This run uses the ASAP7 PDK with modified .lib files. The gates' delay, capacitance and power values were changed, so the results differ from those of the original ASAP7. The other PDK files (.lef, .gds, wire RC) are unchanged.

==> config.mk <==
export PLATFORM = asap7
export DESIGN_NAME = sccb_write_master
export DESIGN_NICKNAME = d
export VERILOG_FILES = /design/src/rtl/sccb_pkg.sv /design/src/rtl/sccb_shift_reg.sv /design/src/rtl/sccb_write_master.sv
export SDC_FILE = /design/constraint.sdc
export NUM_CORES = 1
export LEC_CHECK = 0
export ABC_CLOCK_PERIOD_IN_PS = 2290
export BUFFER_PORTS_ARGS = -buffer_cell BUFx3_ASAP7_75t_R
export CAP_MARGIN = 20
export CORE_MARGIN = 1.5
export CORE_UTILIZATION = 35
export CORNER = WC
export DETAILED_ROUTE_END_ITERATION = 8
export GPL_TIMING_DRIVEN = 1
export PLACE_DENSITY = 0.64
export RECOVER_POWER = 100
export SETUP_SLACK_MARGIN = 15.0
export SYNTH_ARGS = -nofsm -noshare
export SYNTH_HDL_FRONTEND = slang
export SYNTH_SLANG_ARGS = --single-unit
export WC_NLDM_LIB_FILES = /design/modified/asap7sc7p5t_AO_RVT_SS_nldm_211120.lib /design/modified/asap7sc7p5t_INVBUF_RVT_SS_nldm_220122.lib /design/modified/asap7sc7p5t_OA_RVT_SS_nldm_211120.lib /design/modified/asap7sc7p5t_SIMPLE_RVT_SS_nldm_211120.lib /design/modified/asap7sc7p5t_SEQ_RVT_SS_nldm_220123.lib
==> constraint.sdc <==
# times in ps, capacitances in fF
create_clock -name iClk -period 2290 [get_ports iClk]
set_input_delay 458 -clock iClk [delete_from_list [all_inputs] [get_ports iClk]]
set_output_delay 458 -clock iClk [all_outputs]
set_load 5 [all_outputs]
==> src/rtl/sccb_pkg.sv <==
// Shared SCCB definitions: FSM state type, frame geometry and the default camera write address.
package sccb_pkg;

  typedef enum logic [2:0] {
    ST_IDLE,
    ST_START,
    ST_BIT,
    ST_STOP,
    ST_DONE
  } sccbState_e;

  localparam int SCCB_BITS        = 27;
  localparam int SCCB_START_TICKS = 2;
  localparam int SCCB_STOP_TICKS  = 3;
  localparam logic [7:0] SCCB_DEV_ADDR = 8'h42;

  // Every ninth bit of the frame (indices 8, 17, 26) is the slave's ACK slot.
  function automatic logic isAckBit(input logic [4:0] bitIdx);
    return (bitIdx == 5'd8) || (bitIdx == 5'd17) || (bitIdx == 5'd26);
  endfunction

endpackage

==> src/rtl/sccb_shift_reg.sv <==
// 27-bit frame shifter: parallel load, shift left, MSB presented as the next SIOD bit.
module sccb_shift_reg
  import sccb_pkg::*;
(
  input  logic                 iClk,
  input  logic                 iRst,
  input  logic                 iLoad,
  input  logic                 iShift,
  input  logic [SCCB_BITS-1:0] iLoadData,
  output logic                 oMsb
);

  logic [SCCB_BITS-1:0] shiftReg;

  always_ff @(posedge iClk or posedge iRst) begin
    if (iRst) begin
      shiftReg <= '0;
    end else if (iLoad) begin
      shiftReg <= iLoadData;
    end else if (iShift) begin
      shiftReg <= {shiftReg[SCCB_BITS-2:0], 1'b0};
    end
  end

  assign oMsb = shiftReg[SCCB_BITS-1];

endmodule

==> src/rtl/sccb_write_master.sv <==
// SCCB 3-phase write master (device addr, register addr, register data) paced by iEnClk ticks.
// Optional ACK checking is enabled by defining SCCB_ACK_CHECK_EN.
module sccb_write_master
  import sccb_pkg::*;
#(
  parameter logic [7:0] DEV_ADDR = SCCB_DEV_ADDR
) (
  input  logic       iClk,
  input  logic       iRst,
  input  logic       iEnClk,
  input  logic       iStart,
  input  logic [7:0] iRegAddr,
  input  logic [7:0] iRegData,
  input  logic       iSioD,
  output logic       oSioC,
  output logic       oSioD,
  output logic       oSioDOe,
  output logic       oBusy,
  output logic       oDone,
  output logic       oNack
);

  sccbState_e  state;
  logic [4:0]  bitCnt;
  logic [1:0]  phase;
  logic        frameMsb;
  logic        acceptStart;
  logic        shiftEn;

  assign acceptStart = (state == ST_IDLE) && iStart;
  assign shiftEn     = (state == ST_BIT) && iEnClk && (phase == 2'd3);

  sccb_shift_reg uShiftReg (
    .iClk      (iClk),
    .iRst      (iRst),
    .iLoad     (acceptStart),
    .iShift    (shiftEn),
    .iLoadData ({DEV_ADDR, 1'b1, iRegAddr, 1'b1, iRegData, 1'b1}),
    .oMsb      (frameMsb)
  );

  always_ff @(posedge iClk or posedge iRst) begin
    if (iRst) begin
      state   <= ST_IDLE;
      oSioC   <= 1'b1;
      oSioD   <= 1'b1;
      oSioDOe <= 1'b0;
      oBusy   <= 1'b0;
      oDone   <= 1'b0;
      bitCnt  <= '0;
      phase   <= '0;
    end else begin
      case (state)
        ST_IDLE: begin
          oDone <= 1'b0;
          if (iStart) begin
            state  <= ST_START;
            oBusy  <= 1'b1;
            bitCnt <= '0;
            phase  <= '0;
          end
        end
        ST_START: if (iEnClk) begin
          if (phase == 2'(SCCB_START_TICKS - 1)) begin
            oSioC <= 1'b0;
            phase <= '0;
            state <= ST_BIT;
          end else begin
            oSioD   <= 1'b0;
            oSioDOe <= 1'b1;
            oSioC   <= 1'b1;
            phase   <= phase + 2'd1;
          end
        end
        // Quarter-bit phases: q0 set data with SIOC low, q1/q2 SIOC high, q3 SIOC low.
        ST_BIT: if (iEnClk) begin
          phase <= phase + 2'd1;
          case (phase)
            2'd0: begin
              oSioC   <= 1'b0;
              oSioD   <= frameMsb;
              oSioDOe <= !isAckBit(bitCnt);
            end
            2'd1, 2'd2: oSioC <= 1'b1;
            default: begin
              oSioC <= 1'b0;
              if (bitCnt == 5'(SCCB_BITS - 1)) begin
                bitCnt <= '0;
                state  <= ST_STOP;
              end else begin
                bitCnt <= bitCnt + 5'd1;
              end
            end
          endcase
        end
        ST_STOP: if (iEnClk) begin
          phase <= phase + 2'd1;
          if (phase == 2'd0) begin
            oSioD   <= 1'b0;
            oSioDOe <= 1'b1;
            oSioC   <= 1'b0;
          end else if (phase != 2'(SCCB_STOP_TICKS - 1)) begin
            oSioC <= 1'b1;
          end else begin
            oSioD <= 1'b1;
            phase <= '0;
            state <= ST_DONE;
          end
        end
        ST_DONE: begin
          oDone   <= 1'b1;
          oBusy   <= 1'b0;
          oSioDOe <= 1'b0;
          oSioC   <= 1'b1;
          state   <= ST_IDLE;
        end
        default: state <= ST_IDLE;
      endcase
    end
  end

`ifdef SCCB_ACK_CHECK_EN
  logic nackAcc;
  logic nackReg;
  logic ackSample;

  assign ackSample = (state == ST_BIT) && iEnClk && (phase == 2'd2) && isAckBit(bitCnt);

  // Sticky per-frame accumulator, published to oNack only when the frame finishes.
  always_ff @(posedge iClk or posedge iRst) begin
    if (iRst) begin
      nackAcc <= 1'b0;
      nackReg <= 1'b0;
    end else if (acceptStart) begin
      nackAcc <= 1'b0;
      nackReg <= 1'b0;
    end else if (ackSample) begin
      nackAcc <= nackAcc | iSioD;
    end else if (state == ST_DONE) begin
      nackReg <= nackAcc;
    end
  end

  assign oNack = nackReg;
`else
  logic unusedSioD;
  assign unusedSioD = iSioD;
  assign oNack      = 1'b0;
`endif

endmodule

==> asap7_excerpts/config.mk <==
# Excerpt of asap7/config.mk
# The design's config.mk overrides what is set with ?=.
export DONT_USE_CELLS          = *x1p*_ASAP7* *xp*_ASAP7*
export DONT_USE_CELLS          += SDF* ICG*
export IO_PLACER_H             ?= M4
export IO_PLACER_V             ?= M5
export MIN_ROUTING_LAYER       ?= M2
export MIN_CLK_ROUTING_LAYER   ?= M4
export MAX_ROUTING_LAYER       ?= M7
==> asap7_excerpts/tech.lef <==
# Excerpt of asap7/lef/asap7_tech_1x_201209.lef
LAYER M2
  TYPE ROUTING ;
  DIRECTION HORIZONTAL ;
  WIDTH 0.018 ;
  PITCH 0.045 0.036 ;
END M2
LAYER M3
  TYPE ROUTING ;
  DIRECTION VERTICAL ;
  PITCH 0.036 ;
  WIDTH 0.018 ;
END M3
LAYER M4
  TYPE ROUTING ;
  DIRECTION HORIZONTAL ;
  PITCH 0.048 ;
  WIDTH 0.024 ;
END M4
LAYER M5
  TYPE ROUTING ;
  DIRECTION VERTICAL ;
  PITCH 0.048 ;
  WIDTH 0.024 ;
END M5
LAYER M6
  TYPE ROUTING ;
  DIRECTION HORIZONTAL ;
  PITCH 0.064 ;
  WIDTH 0.032 ;
END M6
LAYER M7
  TYPE ROUTING ;
  DIRECTION VERTICAL ;
  PITCH 0.064 ;
  WIDTH 0.032 ;
  TYPE ROUTING ;
  DIRECTION VERTICAL ;
END M7
# Excerpt of asap7/lef/asap7sc7p5t_28_R_1x_220121a.lef
SITE asap7sc7p5t
  CLASS CORE ;
  SIZE 0.054 BY 0.270 ;
END asap7sc7p5t
==> asap7_excerpts/setRC.tcl <==
# Excerpt of asap7/setRC.tcl
# kohm/um and fF/um, for estimates until the routed wires are extracted.
set_layer_rc -layer M2 -resistance 4.62311E-02 -capacitance 1.84542E-01
set_layer_rc -layer M3 -resistance 3.63251E-02 -capacitance 1.53955E-01
set_layer_rc -layer M4 -resistance 2.03083E-02 -capacitance 1.89434E-01
set_layer_rc -layer M5 -resistance 1.93005E-02 -capacitance 1.71593E-01
set_layer_rc -layer M6 -resistance 1.18619E-02 -capacitance 1.76146E-01
set_layer_rc -layer M7 -resistance 1.25311E-02 -capacitance 1.47030E-01
set_wire_rc -signal -resistance 3.23151E-02 -capacitance 1.73323E-01
set_wire_rc -clock -resistance 5.13971E-02 -capacitance 1.44549E-01
==> asap7_excerpts/modified/cells.lib <==
/* modified .lib: these are not the original PDK's values */
/* An excerpt, not the whole library; the values are the modified ones that the flow read. Cells:
   for some kinds of gate, the type with the most total area after synthesis (run 1). Some cells of
   the worst setup path after layout (run 1) are included. Some of that path's arcs have their delay
   table, with only the index points near the path's slews and loads. Where several tables fit an
   arc's edges, the slowest sets its delay; tables that set no delay on this path are left out. The
   other tables are samples, cut to their first index points. All files have the units and
   conditions of the first. Everything else is left out. */
/* /design/modified/asap7sc7p5t_AO_RVT_SS_nldm_211120.lib (modified) */
library (asap7sc7p5t_AO_RVT_SS_nldm_211120) {
  delay_model : table_lookup;
  capacitive_load_unit (1,ff);
  leakage_power_unit : "1pW";
  time_unit : "1ps";
  voltage_unit : "1V";
  nom_voltage : 0.63;
  lu_table_template (delay_template_7x7_x1) {
    variable_1 : input_net_transition;
    variable_2 : total_output_net_capacitance;
  }
  power_lut_template (power_template_7x7_x1) {
    variable_1 : input_transition_time;
    variable_2 : total_output_net_capacitance;
  }
  cell (AOI21x1_ASAP7_75t_R) {
    area : 0.11664;
    leakage_power () {
      value : 1519.37;
    }
    pin (Y) {
      direction : output;
      function : "(!A1 * !B) + (!A2 * !B)";
      timing () {
        related_pin : "B";
        timing_sense : negative_unate;
        timing_type : combinational;
        when : "(A1 * !A2)";
        cell_rise (delay_template_7x7_x1) {
          index_1 ("40, 80, 160");
          index_2 ("0.72, 1.44");
          values ( \
            "29.5139, 36.4285", \
            "37.3213, 46.4352", \
            "46.9943, 58.7659" \
          );
        }
      }
      internal_power () {
        related_pin : "B";
        when : "(!A1 * !A2)";
        rise_power (power_template_7x7_x1) {
          index_1 ("5, 10");
          index_2 ("0.36, 0.72");
          values ( \
            "0.168548, 0.170612", \
            "0.165643, 0.166737" \
          );
        }
      }
    }
    pin (A1) {
      direction : input;
      capacitance : 1.29711;
      rise_capacitance : 1.28622;
      fall_capacitance : 1.29711;
    }
    pin (A2) {
      direction : input;
      capacitance : 1.11554;
      rise_capacitance : 1.11554;
      fall_capacitance : 1.11271;
    }
    pin (B) {
      direction : input;
      capacitance : 1.3436;
      rise_capacitance : 1.3436;
      fall_capacitance : 1.34094;
    }
  }
}
/* /design/modified/asap7sc7p5t_INVBUF_RVT_SS_nldm_220122.lib (modified) */
library (asap7sc7p5t_INVBUF_RVT_SS_nldm_211120) {
  lu_table_template (delay_template_7x7_x1) {
    variable_1 : input_net_transition;
    variable_2 : total_output_net_capacitance;
  }
  cell (BUFx2_ASAP7_75t_R) {
    area : 0.0729;
    pin (Y) {
      direction : output;
      function : "A";
      timing () {
        related_pin : "A";
        timing_sense : positive_unate;
        timing_type : combinational;
        cell_rise (delay_template_7x7_x1) {
          index_1 ("40, 80, 160, 320");
          index_2 ("11.52, 23.04");
          values ( \
            "106.124, 162.009", \
            "122.128, 177.83", \
            "144.11, 199.8", \
            "174.317, 230.056" \
          );
        }
      }
    }
    pin (A) {
      direction : input;
      capacitance : 0.754685;
      rise_capacitance : 0.754685;
      fall_capacitance : 0.754499;
    }
  }
  cell (BUFx3_ASAP7_75t_R) {
    area : 0.08748;
    leakage_power () {
      value : 2432.81;
    }
    pin (Y) {
      direction : output;
      function : "A";
    }
    pin (A) {
      direction : input;
      capacitance : 0.875683;
      rise_capacitance : 0.875607;
      fall_capacitance : 0.875683;
    }
  }
  cell (INVx1_ASAP7_75t_R) {
    area : 0.04374;
    leakage_power () {
      value : 608.156;
    }
    pin (Y) {
      direction : output;
      function : "!A";
      timing () {
        related_pin : "A";
        timing_sense : negative_unate;
        timing_type : combinational;
        cell_rise (delay_template_7x7_x1) {
          index_1 ("5, 10, 20");
          index_2 ("0.72, 1.44, 2.88");
          values ( \
            "14.2085, 20.9113, 34.1465", \
            "16.7389, 23.4879, 36.7383", \
            "21.7503, 28.6412, 41.9213" \
          );
        }
      }
    }
    pin (A) {
      direction : input;
      capacitance : 0.746608;
      rise_capacitance : 0.746608;
      fall_capacitance : 0.745764;
    }
  }
}
/* /design/modified/asap7sc7p5t_OA_RVT_SS_nldm_211120.lib (modified) */
library (asap7sc7p5t_OA_RVT_SS_nldm_211120) {
  lu_table_template (delay_template_7x7_x1) {
    variable_1 : input_net_transition;
    variable_2 : total_output_net_capacitance;
  }
  power_lut_template (power_template_7x7_x1) {
    variable_1 : input_transition_time;
    variable_2 : total_output_net_capacitance;
  }
  cell (OA211x2_ASAP7_75t_R) {
    area : 0.11664;
    leakage_power () {
      value : 1189.7;
    }
    pin (Y) {
      direction : output;
      function : "(A1 * B * C) + (A2 * B * C)";
      timing () {
        related_pin : "B";
        timing_sense : positive_unate;
        timing_type : combinational;
        when : "(A1 * A2 * C)";
        cell_fall (delay_template_7x7_x1) {
          index_1 ("40, 80");
          index_2 ("1.44, 2.88, 5.76");
          values ( \
            "118.21, 129.59, 147.55", \
            "146.029, 157.108, 174.974" \
          );
        }
      }
      internal_power () {
        related_pin : "C";
        when : "(!A1 * A2 * B)";
        rise_power (power_template_7x7_x1) {
          index_1 ("5, 10, 20");
          index_2 ("1.44, 2.88");
          values ( \
            "0.161508, 0.165741", \
            "0.160749, 0.164994", \
            "0.159412, 0.163994" \
          );
        }
      }
    }
    pin (A1) {
      direction : input;
      capacitance : 0.660676;
      rise_capacitance : 0.657079;
      fall_capacitance : 0.660676;
    }
    pin (A2) {
      direction : input;
      capacitance : 0.702848;
      rise_capacitance : 0.702848;
      fall_capacitance : 0.702191;
    }
    pin (B) {
      direction : input;
      capacitance : 0.532815;
      rise_capacitance : 0.532815;
      fall_capacitance : 0.525505;
    }
    pin (C) {
      direction : input;
      capacitance : 0.547728;
      rise_capacitance : 0.547728;
      fall_capacitance : 0.537673;
    }
  }
}
/* /design/modified/asap7sc7p5t_SIMPLE_RVT_SS_nldm_211120.lib (modified) */
library (asap7sc7p5t_SIMPLE_RVT_SS_nldm_211120) {
  lu_table_template (delay_template_7x7_x1) {
    variable_1 : input_net_transition;
    variable_2 : total_output_net_capacitance;
  }
  cell (AND2x2_ASAP7_75t_R) {
    area : 0.08748;
    pin (Y) {
      direction : output;
      function : "(A * B)";
      timing () {
        related_pin : "B";
        timing_sense : positive_unate;
        timing_type : combinational;
        cell_rise (delay_template_7x7_x1) {
          index_1 ("80, 160");
          index_2 ("11.52, 23.04");
          values ( \
            "155.784, 225.148", \
            "180.197, 249.8" \
          );
        }
      }
    }
    pin (A) {
      direction : input;
      capacitance : 0.510145;
      rise_capacitance : 0.510145;
      fall_capacitance : 0.498356;
    }
    pin (B) {
      direction : input;
      capacitance : 0.559042;
      rise_capacitance : 0.558472;
      fall_capacitance : 0.559042;
    }
  }
  cell (AND3x1_ASAP7_75t_R) {
    area : 0.08748;
    leakage_power () {
      value : 1311.79;
    }
    pin (Y) {
      direction : output;
      function : "(A * B * C)";
    }
    pin (A) {
      direction : input;
      capacitance : 0.625482;
      rise_capacitance : 0.623632;
      fall_capacitance : 0.625482;
    }
    pin (B) {
      direction : input;
      capacitance : 0.582692;
      rise_capacitance : 0.582692;
      fall_capacitance : 0.572262;
    }
    pin (C) {
      direction : input;
      capacitance : 0.581791;
      rise_capacitance : 0.581791;
      fall_capacitance : 0.569346;
    }
  }
  cell (NAND2x1_ASAP7_75t_R) {
    area : 0.08748;
    leakage_power () {
      value : 550.746;
    }
    pin (Y) {
      direction : output;
      function : "(!A) + (!B)";
      timing () {
        related_pin : "B";
        timing_sense : negative_unate;
        timing_type : combinational;
        cell_fall (delay_template_7x7_x1) {
          index_1 ("160, 320");
          index_2 ("0.72, 1.44, 2.88");
          values ( \
            "50.5038, 67.6966, 94.5077", \
            "61.677, 85.1166, 122.391" \
          );
        }
      }
    }
    pin (A) {
      direction : input;
      capacitance : 1.00814;
      rise_capacitance : 1.00814;
      fall_capacitance : 0.972738;
    }
    pin (B) {
      direction : input;
      capacitance : 1.00764;
      rise_capacitance : 1.00754;
      fall_capacitance : 1.00764;
    }
  }
  cell (NOR2x1_ASAP7_75t_R) {
    area : 0.08748;
    leakage_power () {
      value : 784.467;
    }
    pin (Y) {
      direction : output;
      function : "(!A * !B)";
      timing () {
        related_pin : "A";
        timing_sense : negative_unate;
        timing_type : combinational;
        cell_rise (delay_template_7x7_x1) {
          index_1 ("5, 10");
          index_2 ("0.72, 1.44");
          values ( \
            "15.0603, 20.0824", \
            "16.8229, 21.8823" \
          );
        }
      }
    }
    pin (A) {
      direction : input;
      capacitance : 1.21286;
      rise_capacitance : 1.17789;
      fall_capacitance : 1.21286;
    }
    pin (B) {
      direction : input;
      capacitance : 1.23279;
      rise_capacitance : 1.23279;
      fall_capacitance : 1.23057;
    }
  }
  cell (OR3x1_ASAP7_75t_R) {
    area : 0.08748;
    leakage_power () {
      value : 576.835;
    }
    pin (Y) {
      direction : output;
      function : "(A) + (B) + (C)";
      timing () {
        related_pin : "A";
        timing_sense : positive_unate;
        timing_type : combinational;
        cell_rise (delay_template_7x7_x1) {
          index_1 ("5, 10, 20");
          index_2 ("0.72, 1.44");
          values ( \
            "32.5339, 40.7758", \
            "35.4832, 43.7658", \
            "41.3651, 49.6037" \
          );
        }
      }
    }
    pin (A) {
      direction : input;
      capacitance : 0.576638;
      rise_capacitance : 0.576638;
      fall_capacitance : 0.575861;
    }
    pin (B) {
      direction : input;
      capacitance : 0.536448;
      rise_capacitance : 0.529524;
      fall_capacitance : 0.536448;
    }
    pin (C) {
      direction : input;
      capacitance : 0.536995;
      rise_capacitance : 0.527614;
      fall_capacitance : 0.536995;
    }
  }
  cell (TIEHIx1_ASAP7_75t_R) {
    area : 0.04374;
    leakage_power () {
      value : 0.575545;
    }
    pin (H) {
      direction : output;
      function : "1";
    }
  }
  cell (XNOR2x2_ASAP7_75t_R) {
    area : 0.16038;
    leakage_power () {
      value : 1967.98;
    }
    pin (Y) {
      direction : output;
      function : "(A * B) + (!A * !B)";
      timing () {
        related_pin : "A";
        timing_sense : positive_unate;
        timing_type : combinational;
        when : "B";
        cell_rise (delay_template_7x7_x1) {
          index_1 ("5, 10");
          index_2 ("1.44, 2.88");
          values ( \
            "56.0731, 66.4214", \
            "58.4001, 68.7521" \
          );
        }
      }
    }
    pin (A) {
      direction : input;
      capacitance : 0.911213;
      rise_capacitance : 0.910391;
      fall_capacitance : 0.911213;
    }
    pin (B) {
      direction : input;
      capacitance : 0.867379;
      rise_capacitance : 0.867379;
      fall_capacitance : 0.781384;
    }
  }
}
/* /design/modified/asap7sc7p5t_SEQ_RVT_SS_nldm_220123.lib (modified) */
library (asap7sc7p5t_SEQ_RVT_SS_nldm_220123) {
  lu_table_template (delay_template_7x7) {
    variable_1 : input_net_transition;
    variable_2 : total_output_net_capacitance;
  }
  power_lut_template (passive_power_template_7x1) {
    variable_1 : input_transition_time;
  }
  cell (DFFASRHQNx1_ASAP7_75t_R) {
    area : 0.37908;
    leakage_power () {
      value : 2082.28;
    }
    pin (QN) {
      direction : output;
      function : "IQN";
      timing () {
        related_pin : "CLK";
        timing_sense : non_unate;
        timing_type : rising_edge;
        cell_rise (delay_template_7x7) {
          index_1 ("80, 160");
          index_2 ("0.72, 1.44, 2.88");
          values ( \
            "180.828, 195.711, 220.38", \
            "209.05, 223.939, 248.582" \
          );
        }
      }
    }
    pin (CLK) {
      direction : input;
      capacitance : 0.603235;
      rise_capacitance : 0.603235;
      fall_capacitance : 0.60242;
      internal_power () {
        when : "(!D * !RESETN * !SETN * !QN)";
        rise_power (passive_power_template_7x1) {
          index_1 ("5, 10, 20");
          values ( \
            "0.271703, 0.269691, 0.266504" \
          );
        }
      }
    }
    pin (D) {
      direction : input;
      capacitance : 0.733657;
      rise_capacitance : 0.733657;
      fall_capacitance : 0.725153;
    }
    pin (RESETN) {
      direction : input;
      capacitance : 0.978595;
      rise_capacitance : 0.978595;
      fall_capacitance : 0.974482;
    }
    pin (SETN) {
      direction : input;
      capacitance : 1.42671;
      rise_capacitance : 1.42671;
      fall_capacitance : 1.426;
    }
    ff (IQN,IQNN) {
      clear : "!SETN";
      clocked_on : "CLK";
      next_state : "!D";
      preset : "!RESETN";
    }
  }
}
(results with the modified .lib)
# After elaboration in Yosys (flattened, before gate mapping)
# Index checks and enable logic that the tools add are counted.
# totals
ff_bits	42
in_bits	21
output_inout_bits	6
word_cells	110
# op_classes
add_sub_neg	2
n_eq_ne	25
mux	51
n_reduce_logical	23
# ops
cell	count
$mux 27	2
$mux 3	9
$ne 2x2->1 const B	11
$mux 1	21
$mux 5	4
$mux 2	7
$reduce_and 7->1	2
$pmux 3 s4	1
$eq 5x5->1 const B	2
$pmux 5 s2	1
$reduce_and 5->1	2
$reduce_and 9->1	1
$pmux 1 s4	2
$pmux 2 s4	1
$reduce_bool 4->1	2
$eq 3x2->1 const B	2
$ne 3x3->1 const B	2
$reduce_bool 2->1	3
$add 5x1->5 const B	1
$eq 5x4->1 const B	1
$eq 2x2->1 const B	2
$ne 2x1->1 const B	2
$pmux 1 s2	2
$reduce_and 4->1	1
14 further kinds	17

# Logic depth before layout (Yosys ltp)
# Gate-level depths: netlist (run 1).
# depth
word_depth	7
ltp_mapped	6
ltp_nobuf	5

# Cells and area by module
# From an unflattened synthesis (run 1), not the netlist that was laid out.
# unflattened
hier_cells	282
hier_area_um2	38.185
# modules_own_cells
mod	n_inst	cells_each	area_each_um2	seq_area_each_um2
sccb_shift_reg	1	146	21.156	10.235
sccb_write_master	1	136	17.029	5.686

# Least setup slack after synthesis (run 1)
# No wires, ideal clock.
# synth_timing
path_kind	input to register
start	input port iStart
end	register uShiftReg.shiftReg[10]
setup_time_ps	76.7
arrival_time_ps	870.8
required_time_ps	2213.3
setup_slack_ps	1342.5
cell_stages	6
path_buffers	2
cell_sequence	AND3x4 > AND2x4 > BUFx6f > BUFx6f > OA211x2 > AOI21x1
# synth_via
elab_chain_len	2
elab_cells_between_ends	3
classes_between	mux (1); reduce/logical (2)
# synth_rtl
element	line	source
from (decl)	sccb_write_master.sv:11	input logic iStart,
$logic_and 1x1->1 *	sccb_write_master.sv:30	assign acceptStart = (state == ST_IDLE) && iStart;
$mux 27 or $reduce_bool 2->1 (tied branches)	n/a	
to (signal assigned)	sccb_shift_reg.sv:19	shiftReg <= iLoadData;
to (signal assigned)	sccb_shift_reg.sv:21	shiftReg <= {shiftReg[SCCB_BITS-2:0], 1'b0};
to (decl)	sccb_shift_reg.sv:13	logic [SCCB_BITS-1:0] shiftReg;
# Every way passes the cells marked *; elsewhere a longest branch is shown, timed or not.
# A chain may end at the register's enable or synchronous reset.

# Final worst setup path (run 1)
# layout_timing
start	register state[1]
end	register uShiftReg.shiftReg[13]
# layout_via
elab_chain_len	4
elab_cells_between_ends	7
classes_between	eq/ne (1); mux (1); reduce/logical (5)
# layout_rtl
element	line	source
from (decl)	sccb_write_master.sv:23	sccbState_e state;
from (signal assigned)	sccb_write_master.sv:44	state <= ST_IDLE;
from (signal assigned)	sccb_write_master.sv:57	state <= ST_START;
from (signal assigned)	sccb_write_master.sv:67	state <= ST_BIT;
$eq 3x2->1	sccb_write_master.sv:31	assign shiftEn = (state == ST_BIT) && iEnClk && (phase == 2'd3);
$logic_and 1x1->1 (2 in a row)	sccb_write_master.sv:31	
$reduce_bool 2->1 (no source line)	n/a	
# Parallel ways exist; a longest one is shown, timed or not.

# Use of the excerpt's cells after synthesis (run 1)
# synth_cell_usage
lib_cell	count	area_um2
DFFASRHQNx1	42	15.921
AOI21x1	25	2.916
OA211x2	20	2.333
NAND2x1	25	2.187
AND3x1	12	1.050
OR3x1	12	1.050
AND2x2	9	0.787
INVx1	13	0.569
BUFx3	6	0.525
BUFx2	5	0.364
NOR2x1	4	0.350
XNOR2x2	1	0.160
TIEHIx1	1	0.044
types not in the excerpt (19)	57	6.167
all cells	232	34.423

# Slew, load and delay along the final worst setup path (run 1)
# Extracted parasitics: loads include the wires, and delays are computed at the effective capacitance, not at the whole load.
# layout_path_start
path_kind	register to register
launch_clk_at_ps	150.1
# layout_path_arcs
lib_cell	pins	edge_in_out	wire_delay_in_ps	in_slew_ps	load_cap_fF	arc_delay_ps	t_out_ps
DFFASRHQNx1	CLK -> QN	rise -> rise	0.0	115.7	0.89	197.0	347.1
BUFx2	A -> Y	rise -> rise	0.1	58.8	15.33	130.5	477.7
AND3x1	A -> Y	rise -> rise	1.9	181.3	2.63	153.0	632.7
AND2x2	B -> Y	rise -> rise	0.1	93.0	18.12	197.2	829.9
BUFx2	A -> Y	rise -> rise	3.7	268.2	19.11	200.0	1033.7
NAND2x1	B -> Y	rise -> fall	2.9	227.2	0.65	53.2	1089.7
OA211x2	B -> Y	fall -> fall	0.0	79.9	1.66	147.6	1237.4
AOI21x1	B -> Y	fall -> rise	0.2	64.8	1.00	37.6	1275.2
# layout_capture
arrival_time_ps	1275.3
required_time_ps	2387.6
setup_slack_ps	1112.3

(results with the modified .lib)
==> results.yml, run 1 <==
outcome:
  run_status: "complete, but fails checks"
  failed_checks: "slew limit"
floorplanning:
  chipWidth_um: 12.9
  floorplan.die_area_um2: 167
  die_height_um: 12.9
  num_rows: 36
  design.portCount: 27
  design.core.area_um2: 96.1
  start_util_pct: 35.8
sta:
  finalClockSkew_ps: 20.4
  setup_repair_after_global_routing_missed_its_margin: "no"
  setup_viol_count_final: 0
  fin_worst_hold_slack_ps: 152
  timing_hold_violations_final: 0
  worst_pin_slew_ps: 681
  setup-tns-final_ps: 0
  fin_crit_ps: 1178
  fin_crit_sh_pct: 51.4
  max_freq_mhz: 849
  slew_viol_final: 92
  slew_headroom_pct: -113
cts:
  tritoncts_num_sinks: 42
  postCtsHoldBufs: 0
  cts_tree: "done"
  cts_buf_count: 5
  cts.reportedPaths.clkPinSlew_ps: 126
  ctsLongestPathBuffers: 2
  source_to_sink_clock_delay_at_the_later_pin_of_the_worst_skew_pair_ps: 155
  post_cts.repair.setup_buffers: 0
  cts_repair_resize_count: 0
  cts_root_buf: "BUFx2"
  cts.htree.levels: 2
power_and_ir_drop:
  switching_share_pct: 43.8
  net-switching-power_mw: 0.0464
  combinationalPowerShare_pct: 50.9
  cellLeakagePower_nw: 229
  cell_internal_power_mw: 0.0593
  p_clk_share_pct: 9.6
  vdd_ir_drop_max_v: 0.000848
  power_density_over_the_cells_nw_per_um2: 2660
  pwr-share-seq_pct: 39.6
setup_path:
  timing.critical_path.to_type: "register"
  critical_path_class: "reg2reg"
  required_ps: 2388
  critPathMaxFanout: 20
  critical_path_arrival_ps: 1275
  startpoint_type: "register"
  worstRegToRegCells: 7
drt:
  drtPass1Iterations: 2
  num_vias: 2375
  drtAntennaViolNets: 0
  drt-initial-drc-count: 103
  finalWirelength_um: 611
  vias_per_cell: 6.44
  drc: 0
  drt-wirelength-per-cell_um: 1.66
final_layout:
  final_cells: 369
  most-common-layout-cells: "DFFASRHQNx1 (42), TIEHIx1 (42), NAND2x1 (25), AOI21x1 (25), OA211x2 (20)"
  nNetsFinal: 317
  syn_to_final_growth_pct: 15.5
  diodes: 0
  final_util_pct: 41.4
  layout-drive-gt1-share_pct: 25.6
  layout.filler_cells: 505
  final_instance_area_um2: 39.8
min_path:
  hold_depth: 1
  hold_path.class: "reg2reg"
synth:
  synth.avg_cell_area_um2: 0.148
  synthesis_warning_total: 1
  synth_cells: 232
  ys_seq_area_share_pct: 46.3
  syn_area_um2: 34.4
  ys_ff_latch: 42
  post_synth_num_cell_types: 32
place:
  placed_cells_incl_taps: 361
  placed_cell_area_um2: 39.6
  globalplace.congestion: 0.499
  number_of_buffers_added_on_ports: 24
  dpl.hpwl_um: 433
grt:
  grt_start_max_net_pins: 33
  grt_pass1_wl_mm: 1.03
  grt_pass1_vias: 2309
  total_grt_usage_pct: 4.58
  grt_overflow_total: 0
job:
  max_cap_violations: 0
## cell type report
class                   instances  area, um^2  share of cell area [%]
multi-input cells             158        16.1                    40.4
clock inverters                 3       0.248                   0.623
flip-flops and latches         42        15.9                    40.0
repair buffers                 30        2.45                    6.16
tie cells                      43        1.88                    4.73
inverters                      16       0.714                    1.80
well taps                      72        2.10                    5.28
clock buffers                   5       0.365                   0.917
## critical path: stages (launching register included)
cell and delay, ps:
DFFASRHQNx1 197, BUFx2 131, AND3x1 153, AND2x2 197, BUFx2 200, NAND2x1 53
OA211x2 148, AOI21x1 38
## flip-flops by register name (all words and copies together), names as in the netlist
| name | flops |
|---|---|
| uShiftReg.shiftReg | 27 |
| bitCnt | 5 |
| state | 3 |
| phase | 2 |
| oBusy | 1 |
| oDone | 1 |
| oSioC | 1 |
| oSioD | 1 |
| oSioDOe | 1 |
## power by group through the flow
| stage | clock network (mW) | registers, mW | logic (mW) |
|---|---|---|---|
| 2_1_floorplan | 0 | 0.0428 | 0.0495 |
| 3_3_place_gp | 0 | 0.0423 | 0.0544 |
| 3_5_place_dp | 0 | 0.0423 | 0.0549 |
| 4_1_cts | 0.0103 | 0.0419 | 0.0550 |
| 5_1_grt | 0.0108 | 0.0425 | 0.0569 |
| 6_report | 0.0101 | 0.0419 | 0.0539 |
## per-layer routing
metal  track usage, %  vias to the layer above  wire length [um]  share of wire, %
M7                  0                        -                 0                 0
M4               1.51                       19                42               6.9
M6                  0                        0                 0                 0
M2               10.2                     1349               241                39
M5               1.28                        0                18               2.9
M3               9.36                       96               308                50
M1                  -                      911                 -                 -
## cell usage after synthesis
| library cell | n | share of area [%] |
|---|---|---|
| TIELOx1 | 1 | 0.13 |
| DFFASRHQNx1 | 42 | 46 |
| AO221x1 | 2 | 0.85 |
| OR3x1 | 12 | 3.0 |
| XNOR2x2 | 1 | 0.47 |
| AND5x1 | 2 | 0.68 |
| AO21x1 | 17 | 4.3 |
| AOI21x1 | 25 | 8.5 |
| INVx2 | 2 | 0.34 |
| OA22x2 | 1 | 0.42 |
| AND2x4 | 2 | 0.85 |
| AND2x2 | 9 | 2.3 |
| OA21x2 | 2 | 0.59 |
| AO32x1 | 5 | 1.7 |
| OR5x1 | 1 | 0.34 |
| BUFx2 | 5 | 1.1 |
| NAND2x1 | 25 | 6.4 |
| AOI211x1 | 1 | 0.51 |
| INVx4 | 1 | 0.25 |
| OR2x2 | 2 | 0.51 |
| AND4x1 | 4 | 1.2 |
| AO22x1 | 1 | 0.38 |
| AND3x1 | 12 | 3.0 |
| OR4x1 | 1 | 0.30 |
| OAI21x1 | 8 | 2.7 |
| AND3x4 | 1 | 0.59 |
| NOR2x1 | 4 | 1.0 |
| TIEHIx1 | 1 | 0.13 |
| BUFx3 | 6 | 1.5 |
| OA211x2 | 20 | 6.8 |
| BUFx6f | 3 | 1.3 |
| INVx1 | 13 | 1.7 |
## per-stage QoR
step	worst slack [ps]	total power, mW
after floorplan	1204	0.0923
after global placement	1090	0.0967
after detailed placement	1093	0.0973
after CTS	1208	0.107
after global routing	1055	0.110
final	1112	0.106
## path summary, 6_finish.rpt
path	start	end	slack [ps]
min in group asynchronous	iRst	uShiftReg.shiftReg[23]$_DFFE_PP0P_	402
min reg2reg	uShiftReg.shiftReg[18]$_DFFE_PP0P_	uShiftReg.shiftReg[18]$_DFFE_PP0P_	152
max in group asynchronous	iRst	oSioC$_DFFE_PP1P_	1351
max reg2reg	state[1]$_DFFE_PP0P_	uShiftReg.shiftReg[13]$_DFFE_PP0P_	1112
min	uShiftReg.shiftReg[18]$_DFFE_PP0P_	uShiftReg.shiftReg[18]$_DFFE_PP0P_	152
max	state[1]$_DFFE_PP0P_	uShiftReg.shiftReg[13]$_DFFE_PP0P_	1112
## kinds of logic (layout without fill, tap and decap cells)
family / count (synthesis) / after routing / synth area share (%)
AO/OA/AOI/OAI: 82 / 82 / 26.7
AND/OR/NAND/NOR: 75 / 75 / 20.2
flip-flops: 42 / 42 / 46.3
buffers and inverters: 30 / 54 / 6.10
other: 2 / 43 / 0.254
XOR/XNOR: 1 / 1 / 0.466
Note: power is estimated with default switching activity, not from simulation.
==> run 2, diff against run 1 <==
- ABC_CLOCK_PERIOD_IN_PS: 2290 -> 970
- PLACE_DENSITY: 0.64 -> 0.66
- clock period: 2290 -> 970 ps (I/O delays scaled with it)
(results with the modified .lib)
==> run 2 against run 1 <==
Critical path type unchanged. Critical path depth is 2 lower. Power is 140% higher. Sequential power is 140% higher. The run still ends with slew limit unresolved. Clock power grew to 2.6 times the previous value. Core utilization is 0.68 points higher. Highest routed layer unchanged. Critical endpoint is now uShiftReg.shiftReg[17]$_DFFE_PP0P_. Global-route usage hardly changed.
==> results.yml, run 2 (synthesis results as in run 1) <==
drt:
  drt-initial-drc-count: 59
  num_vias: 2379
  drt-wirelength-per-cell_um: 1.62
  drtAntennaViolNets: 0
  vias_per_cell: 6.41
  m2Wirelength_um: 230
  m3_length_um: 303
  drc: 0
  drtPass1Iterations: 4
  finalWirelength_um: 600
  dr_wl_m4_um: 47
final_layout:
  largest_reg_flops: 27
  layout_top_registers: "uShiftReg.shiftReg (27), bitCnt (5), state (3)"
  final_util_pct: 42.1
  diodes: 0
  layout.filler_cells: 482
  multi_input_comb_area_um2: 16.3
  nNetsFinal: 319
  layout-drive-gt1-share_pct: 27.1
  max_flop_register: "uShiftReg.shiftReg"
  most-common-layout-cells: "DFFASRHQNx1 (42), TIEHIx1 (42), NAND2x1 (25), AOI21x1 (25), OA211x2 (20)"
  area.sequential_um2: 15.9
  final_cells: 371
  syn_to_final_growth_pct: 17.4
  final_instance_area_um2: 40.4
grt:
  grt_pass1_wl_mm: 1.04
  total_grt_usage_pct: 4.63
  grt_overflow_total: 0
  grt_pass1_vias: 2301
  grt_start_max_net_pins: 35
sta:
  timing_hold_violations_final: 0
  worst_pin_slew_ps: 435
  max_freq_mhz: 1080
  fin_crit_sh_pct: 95.9
  fin_ws_ps: 40.0
  finalClockSkew_ps: 20.2
  setup_repair_after_global_routing_missed_its_margin: "no"
  fin_worst_hold_slack_ps: 84.3
  setup-tns-final_ps: 0
  fin_crit_ps: 930
  slew_viol_final: 35
  slew_headroom_pct: -35.9
  setup_viol_count_final: 0
floorplanning:
  chipWidth_um: 12.9
  design.core.area_um2: 96.1
  die_height_um: 12.9
  start_util_pct: 35.8
  design.portCount: 27
  floorplan.die_area_um2: 167
  num_rows: 36
setup_path:
  crit_buf_inv: 1
  critical-path-top-cell-by-count: "OA211x2"
  critical_path_arrival_ps: 1029
  critical-path-max-stage-delay_ps: 232
  path_delay_family: "compound AO/OA/AOI/OAI gates"
  critical-path-slowest-cell: "DFFASRHQNx1"
  critical_path_class: "reg2reg"
  critPathMaxFanout: 29
  timing.critical_path.to_type: "register"
  startpoint_type: "register"
  required_ps: 1069
  worstPathCellList: "BUFx2 -> OA211x2 -> AND2x4 -> OA211x2 -> AOI21x1"
power_and_ir_drop:
  power_density_over_the_cells_nw_per_um2: 6280
  cellLeakagePower_nw: 242
  vdd_ir_drop_max_v: 0.00194
  total_power_mw: 0.254
place:
  dpl.hpwl_um: 426
  placed_cells_incl_taps: 362
  number_of_buffers_added_on_ports: 24
  globalplace.congestion: 0.509
  dpl_worst_slack_ps: 84.5
  placed_cell_area_um2: 39.8
cts:
  cts_root_buf: "BUFx2"
  cts_buf_count: 5
  tritoncts_num_sinks: 42
  post_cts.repair.setup_buffers: 0
  ctsLongestPathBuffers: 2
  source_to_sink_clock_delay_at_the_later_pin_of_the_worst_skew_pair_ps: 154
  cts.reportedPaths.clkPinSlew_ps: 121
  cts_tree: "done"
  cts.htree.levels: 2
min_path:
  hold_path.class: "in2async"
outcome:
  run_status: "complete, but fails checks"
  failed_checks: "slew limit"
job:
  max_cap_violations: 0
run 2: cell count changes in the layout (fill, tap and decap cells not counted), sizes merged:
cell,previous run,this run
INV,19,18
BUF,35,38
run 2: area by class of cell:
cell class	instances	area share (%)
tap	72	5.19
clock buffer	6	1.41
sequential	42	39.4
inverter	16	1.91
clock inverter	2	0.469
timing repair buffer	32	6.60
multi-input combinational	158	40.4
tie	43	4.65
run 2: final timing paths:
path                                                       to  cells past startpoint  slack (ps)                          startpoint
max                        uShiftReg.shiftReg[17]$_DFFE_PP0P_                      5          40                state[1]$_DFFE_PP0P_
min                                         oDone$_DFFE_PP0P_                      3          84                                iRst
max reg2reg                uShiftReg.shiftReg[17]$_DFFE_PP0P_                      5          40                state[1]$_DFFE_PP0P_
min reg2reg                uShiftReg.shiftReg[13]$_DFFE_PP0P_                      1         152  uShiftReg.shiftReg[13]$_DFFE_PP0P_
max in group asynchronous  uShiftReg.shiftReg[17]$_DFFE_PP0P_                      4         491                                iRst
min in group iClk           uShiftReg.shiftReg[5]$_DFFE_PP0P_                      4         113                         iRegData[4]
run 2: tightest hold or removal path, delay by kind of cell:
kind / cells / cell delay, ps
buf+inv: 3 / 183
run 2: power breakdown:
part	internal (mW)	leakage, nW	total (mW)	switching [mW]
registers	0.0828	54.3	0.0999	0.0170
logic	0.0517	177	0.128	0.0759
clock network	0.00820	10.4	0.0262	0.0179
run 2: metal layers:
layer  part of all wire, %  up-vias  global-route usage (%)
M6                       0        0                       0
M4                     7.8       20                    1.46
M1                       -      915                       -
M7                       0        -                       0
M5                     3.2        0                    1.55
M3                      51      112                    9.38
M2                      38     1332                    10.2
run 2: repair_timing:
item | in CTS | in global routing
hold buffers | 1 | 0
resized for setup | 0 | 0
hold endpoints to repair | 6 | 0
setup endpoints to repair | 0 | 0
==> run 3, diff against run 2 <==
- ABC_CLOCK_PERIOD_IN_PS: 970 -> 965
- PLACE_DENSITY: 0.66 -> 0.64
- clock period: 970 -> 965 ps (I/O delays scaled with it)
(results with the modified .lib)
==> run 3 against run 2 <==
Sequential power barely moved. The run still ends with slew limit unresolved. Critical endpoint is now uShiftReg.shiftReg[16]$_DFFE_PP0P_. Largest power group unchanged. Cell count rose by 0.81%. Design area rose by 0.58%.
==> results.yml, run 3 (synthesis results as in run 1) <==
sta:
  fin_worst_hold_slack_ps: 102
  worst_pin_slew_ps: 625
  timing_hold_violations_final: 0
  fin_crit_sh_pct: 95.1
  setup_repair_after_global_routing_missed_its_margin: "no"
  setup-tns-final_ps: 0
  max_freq_mhz: 1090
  slew_viol_final: 25
  fin_crit_ps: 917
  setup_viol_count_final: 0
  finalClockSkew_ps: 22.5
  slew_headroom_pct: -95.5
cts:
  cts_root_buf: "BUFx2"
  cts.htree.levels: 2
  tritoncts_num_sinks: 42
  cts_buf_count: 5
  cts.reportedPaths.clkPinSlew_ps: 137
  cts_tree: "done"
  source_to_sink_clock_delay_at_the_later_pin_of_the_worst_skew_pair_ps: 160
  postCtsHoldBufs: 0
  ctsLongestPathBuffers: 2
setup_path:
  startpoint_type: "register"
  worstPathCellList: "BUFx3 -> NOR2x1 -> AO221x1 -> AND2x4 -> OA211x2 -> AOI21x1"
  critical-path-max-stage-delay_ps: 228
  required_ps: 1067
  critical-path-slowest-cell: "DFFASRHQNx1"
  critical_path_arrival_ps: 1019
  timing.critical_path.to_type: "register"
  crit_buf_inv: 1
  critical_path_class: "reg2reg"
  path_delay_family: "compound AO/OA/AOI/OAI gates"
  critPathMaxFanout: 32
drt:
  num_vias: 2452
  drtAntennaViolNets: 0
  dr_wl_m4_um: 56
  drc: 0
  m3_length_um: 305
  drtPass1Iterations: 2
  drt-initial-drc-count: 124
  finalWirelength_um: 618
  drt-wirelength-per-cell_um: 1.65
  m2Wirelength_um: 236
  vias_per_cell: 6.56
final_layout:
  most-common-layout-cells: "DFFASRHQNx1 (42), TIEHIx1 (42), NAND2x1 (25), AOI21x1 (25)"
  layout-drive-gt1-share_pct: 27.5
  area.sequential_um2: 15.9
  max_flop_register: "uShiftReg.shiftReg"
  largest_reg_flops: 27
  multi_input_comb_area_um2: 16.2
  syn_to_final_growth_pct: 18.1
  diodes: 0
  layout_top_registers: "uShiftReg.shiftReg (27), bitCnt (5), state (3)"
  nNetsFinal: 322
  layout.filler_cells: 482
floorplanning:
  num_rows: 36
  start_util_pct: 35.8
  chipWidth_um: 12.9
  design.core.area_um2: 96.1
  floorplan.die_area_um2: 167
  design.portCount: 27
  die_height_um: 12.9
place:
  dpl.hpwl_um: 432
  number_of_buffers_added_on_ports: 24
  globalplace.congestion: 0.498
grt:
  grt_overflow_total: 0
  grt_start_max_net_pins: 36
  total_grt_usage_pct: 4.68
  grt_pass1_wl_mm: 1.03
  grt_pass1_vias: 2261
outcome:
  run_status: "complete, but fails checks"
  failed_checks: "slew limit"
min_path:
  hold_path.class: "in2reg"
power_and_ir_drop:
  power_density_over_the_cells_nw_per_um2: 6280
  vdd_ir_drop_max_v: 0.00208
  cellLeakagePower_nw: 242
job:
  max_cap_violations: 0
[run 3: cell types whose count changed in the layout (fill, tap and decap cells not counted), sizes merged]
cell / delta
CKINVDC: +1
BUF: +2
[run 3: tightest hold or removal path, cell delays in order]
cell and delay (ps):
BUFx3 33, NAND2x1 31, OA211x2 73, AOI21x1 20
[run 3: path summary, 6_finish.rpt]
path / start / endpoint / slack (ps) / cells after the start
max: state[1]$_DFFE_PP0P_ / uShiftReg.shiftReg[16]$_DFFE_PP0P_ / 48 / 6
min: iRegAddr[5] / uShiftReg.shiftReg[15]$_DFFE_PP0P_ / 102 / 4
max reg2reg: state[1]$_DFFE_PP0P_ / uShiftReg.shiftReg[16]$_DFFE_PP0P_ / 48 / 6
min reg2reg: uShiftReg.shiftReg[16]$_DFFE_PP0P_ / uShiftReg.shiftReg[16]$_DFFE_PP0P_ / 153 / 1
max in group asynchronous: iRst / bitCnt[2]$_DFFE_PP0P_ / 397 / 3
min in group asynchronous: iRst / uShiftReg.shiftReg[7]$_DFFE_PP0P_ / 115 / 2
[run 3: layer usage]
layer  up-vias  share of wire, %  track usage [%]
M1         921                 -                -
M2        1375                38             10.7
M3         137                49             9.18
M4          19               9.1             1.58
M5           0               3.2             1.45
M6           0                 0                0
M7           -                 0                0
[run 3: where the power goes]
group          switching (mW)  internal [mW]
sequential             0.0163         0.0834
clock                  0.0193        0.00624
combinational          0.0773         0.0525
[run 3: layout make-up]
type	count	share of cell area, %
multi-input cells	158	39.8
tie cells	43	4.63
clock inverters	3	1.22
well taps	72	5.16
flip-flops and latches	42	39.2
repair buffers	35	7.17
inverters	16	1.90
clock buffers	5	0.897
[run 3: per-stage QoR]
stage / cell area, um^2 / std cells / util, % / power [mW] / setup slack (ps)
global placement: 39.9 / 364 / 41.6 / 0.231 / 47.1
floorplan: 36.2 / 273 / - / 0.219 / 137
finish: 40.6 / 374 / 42.3 / 0.255 / 47.6
global route: 40.6 / 374 / 42.3 / 0.266 / 17.2
detailed placement: 39.9 / 364 / 41.6 / 0.232 / 37.8
CTS: 40.8 / 372 / 42.5 / 0.257 / 39.8
[run 3: timing repair]
action,CTS,global route
endpoints found under the setup margin,16,3
hold endpoints to repair,0,0
gates resized for setup,1,0
setup buffers,0,2
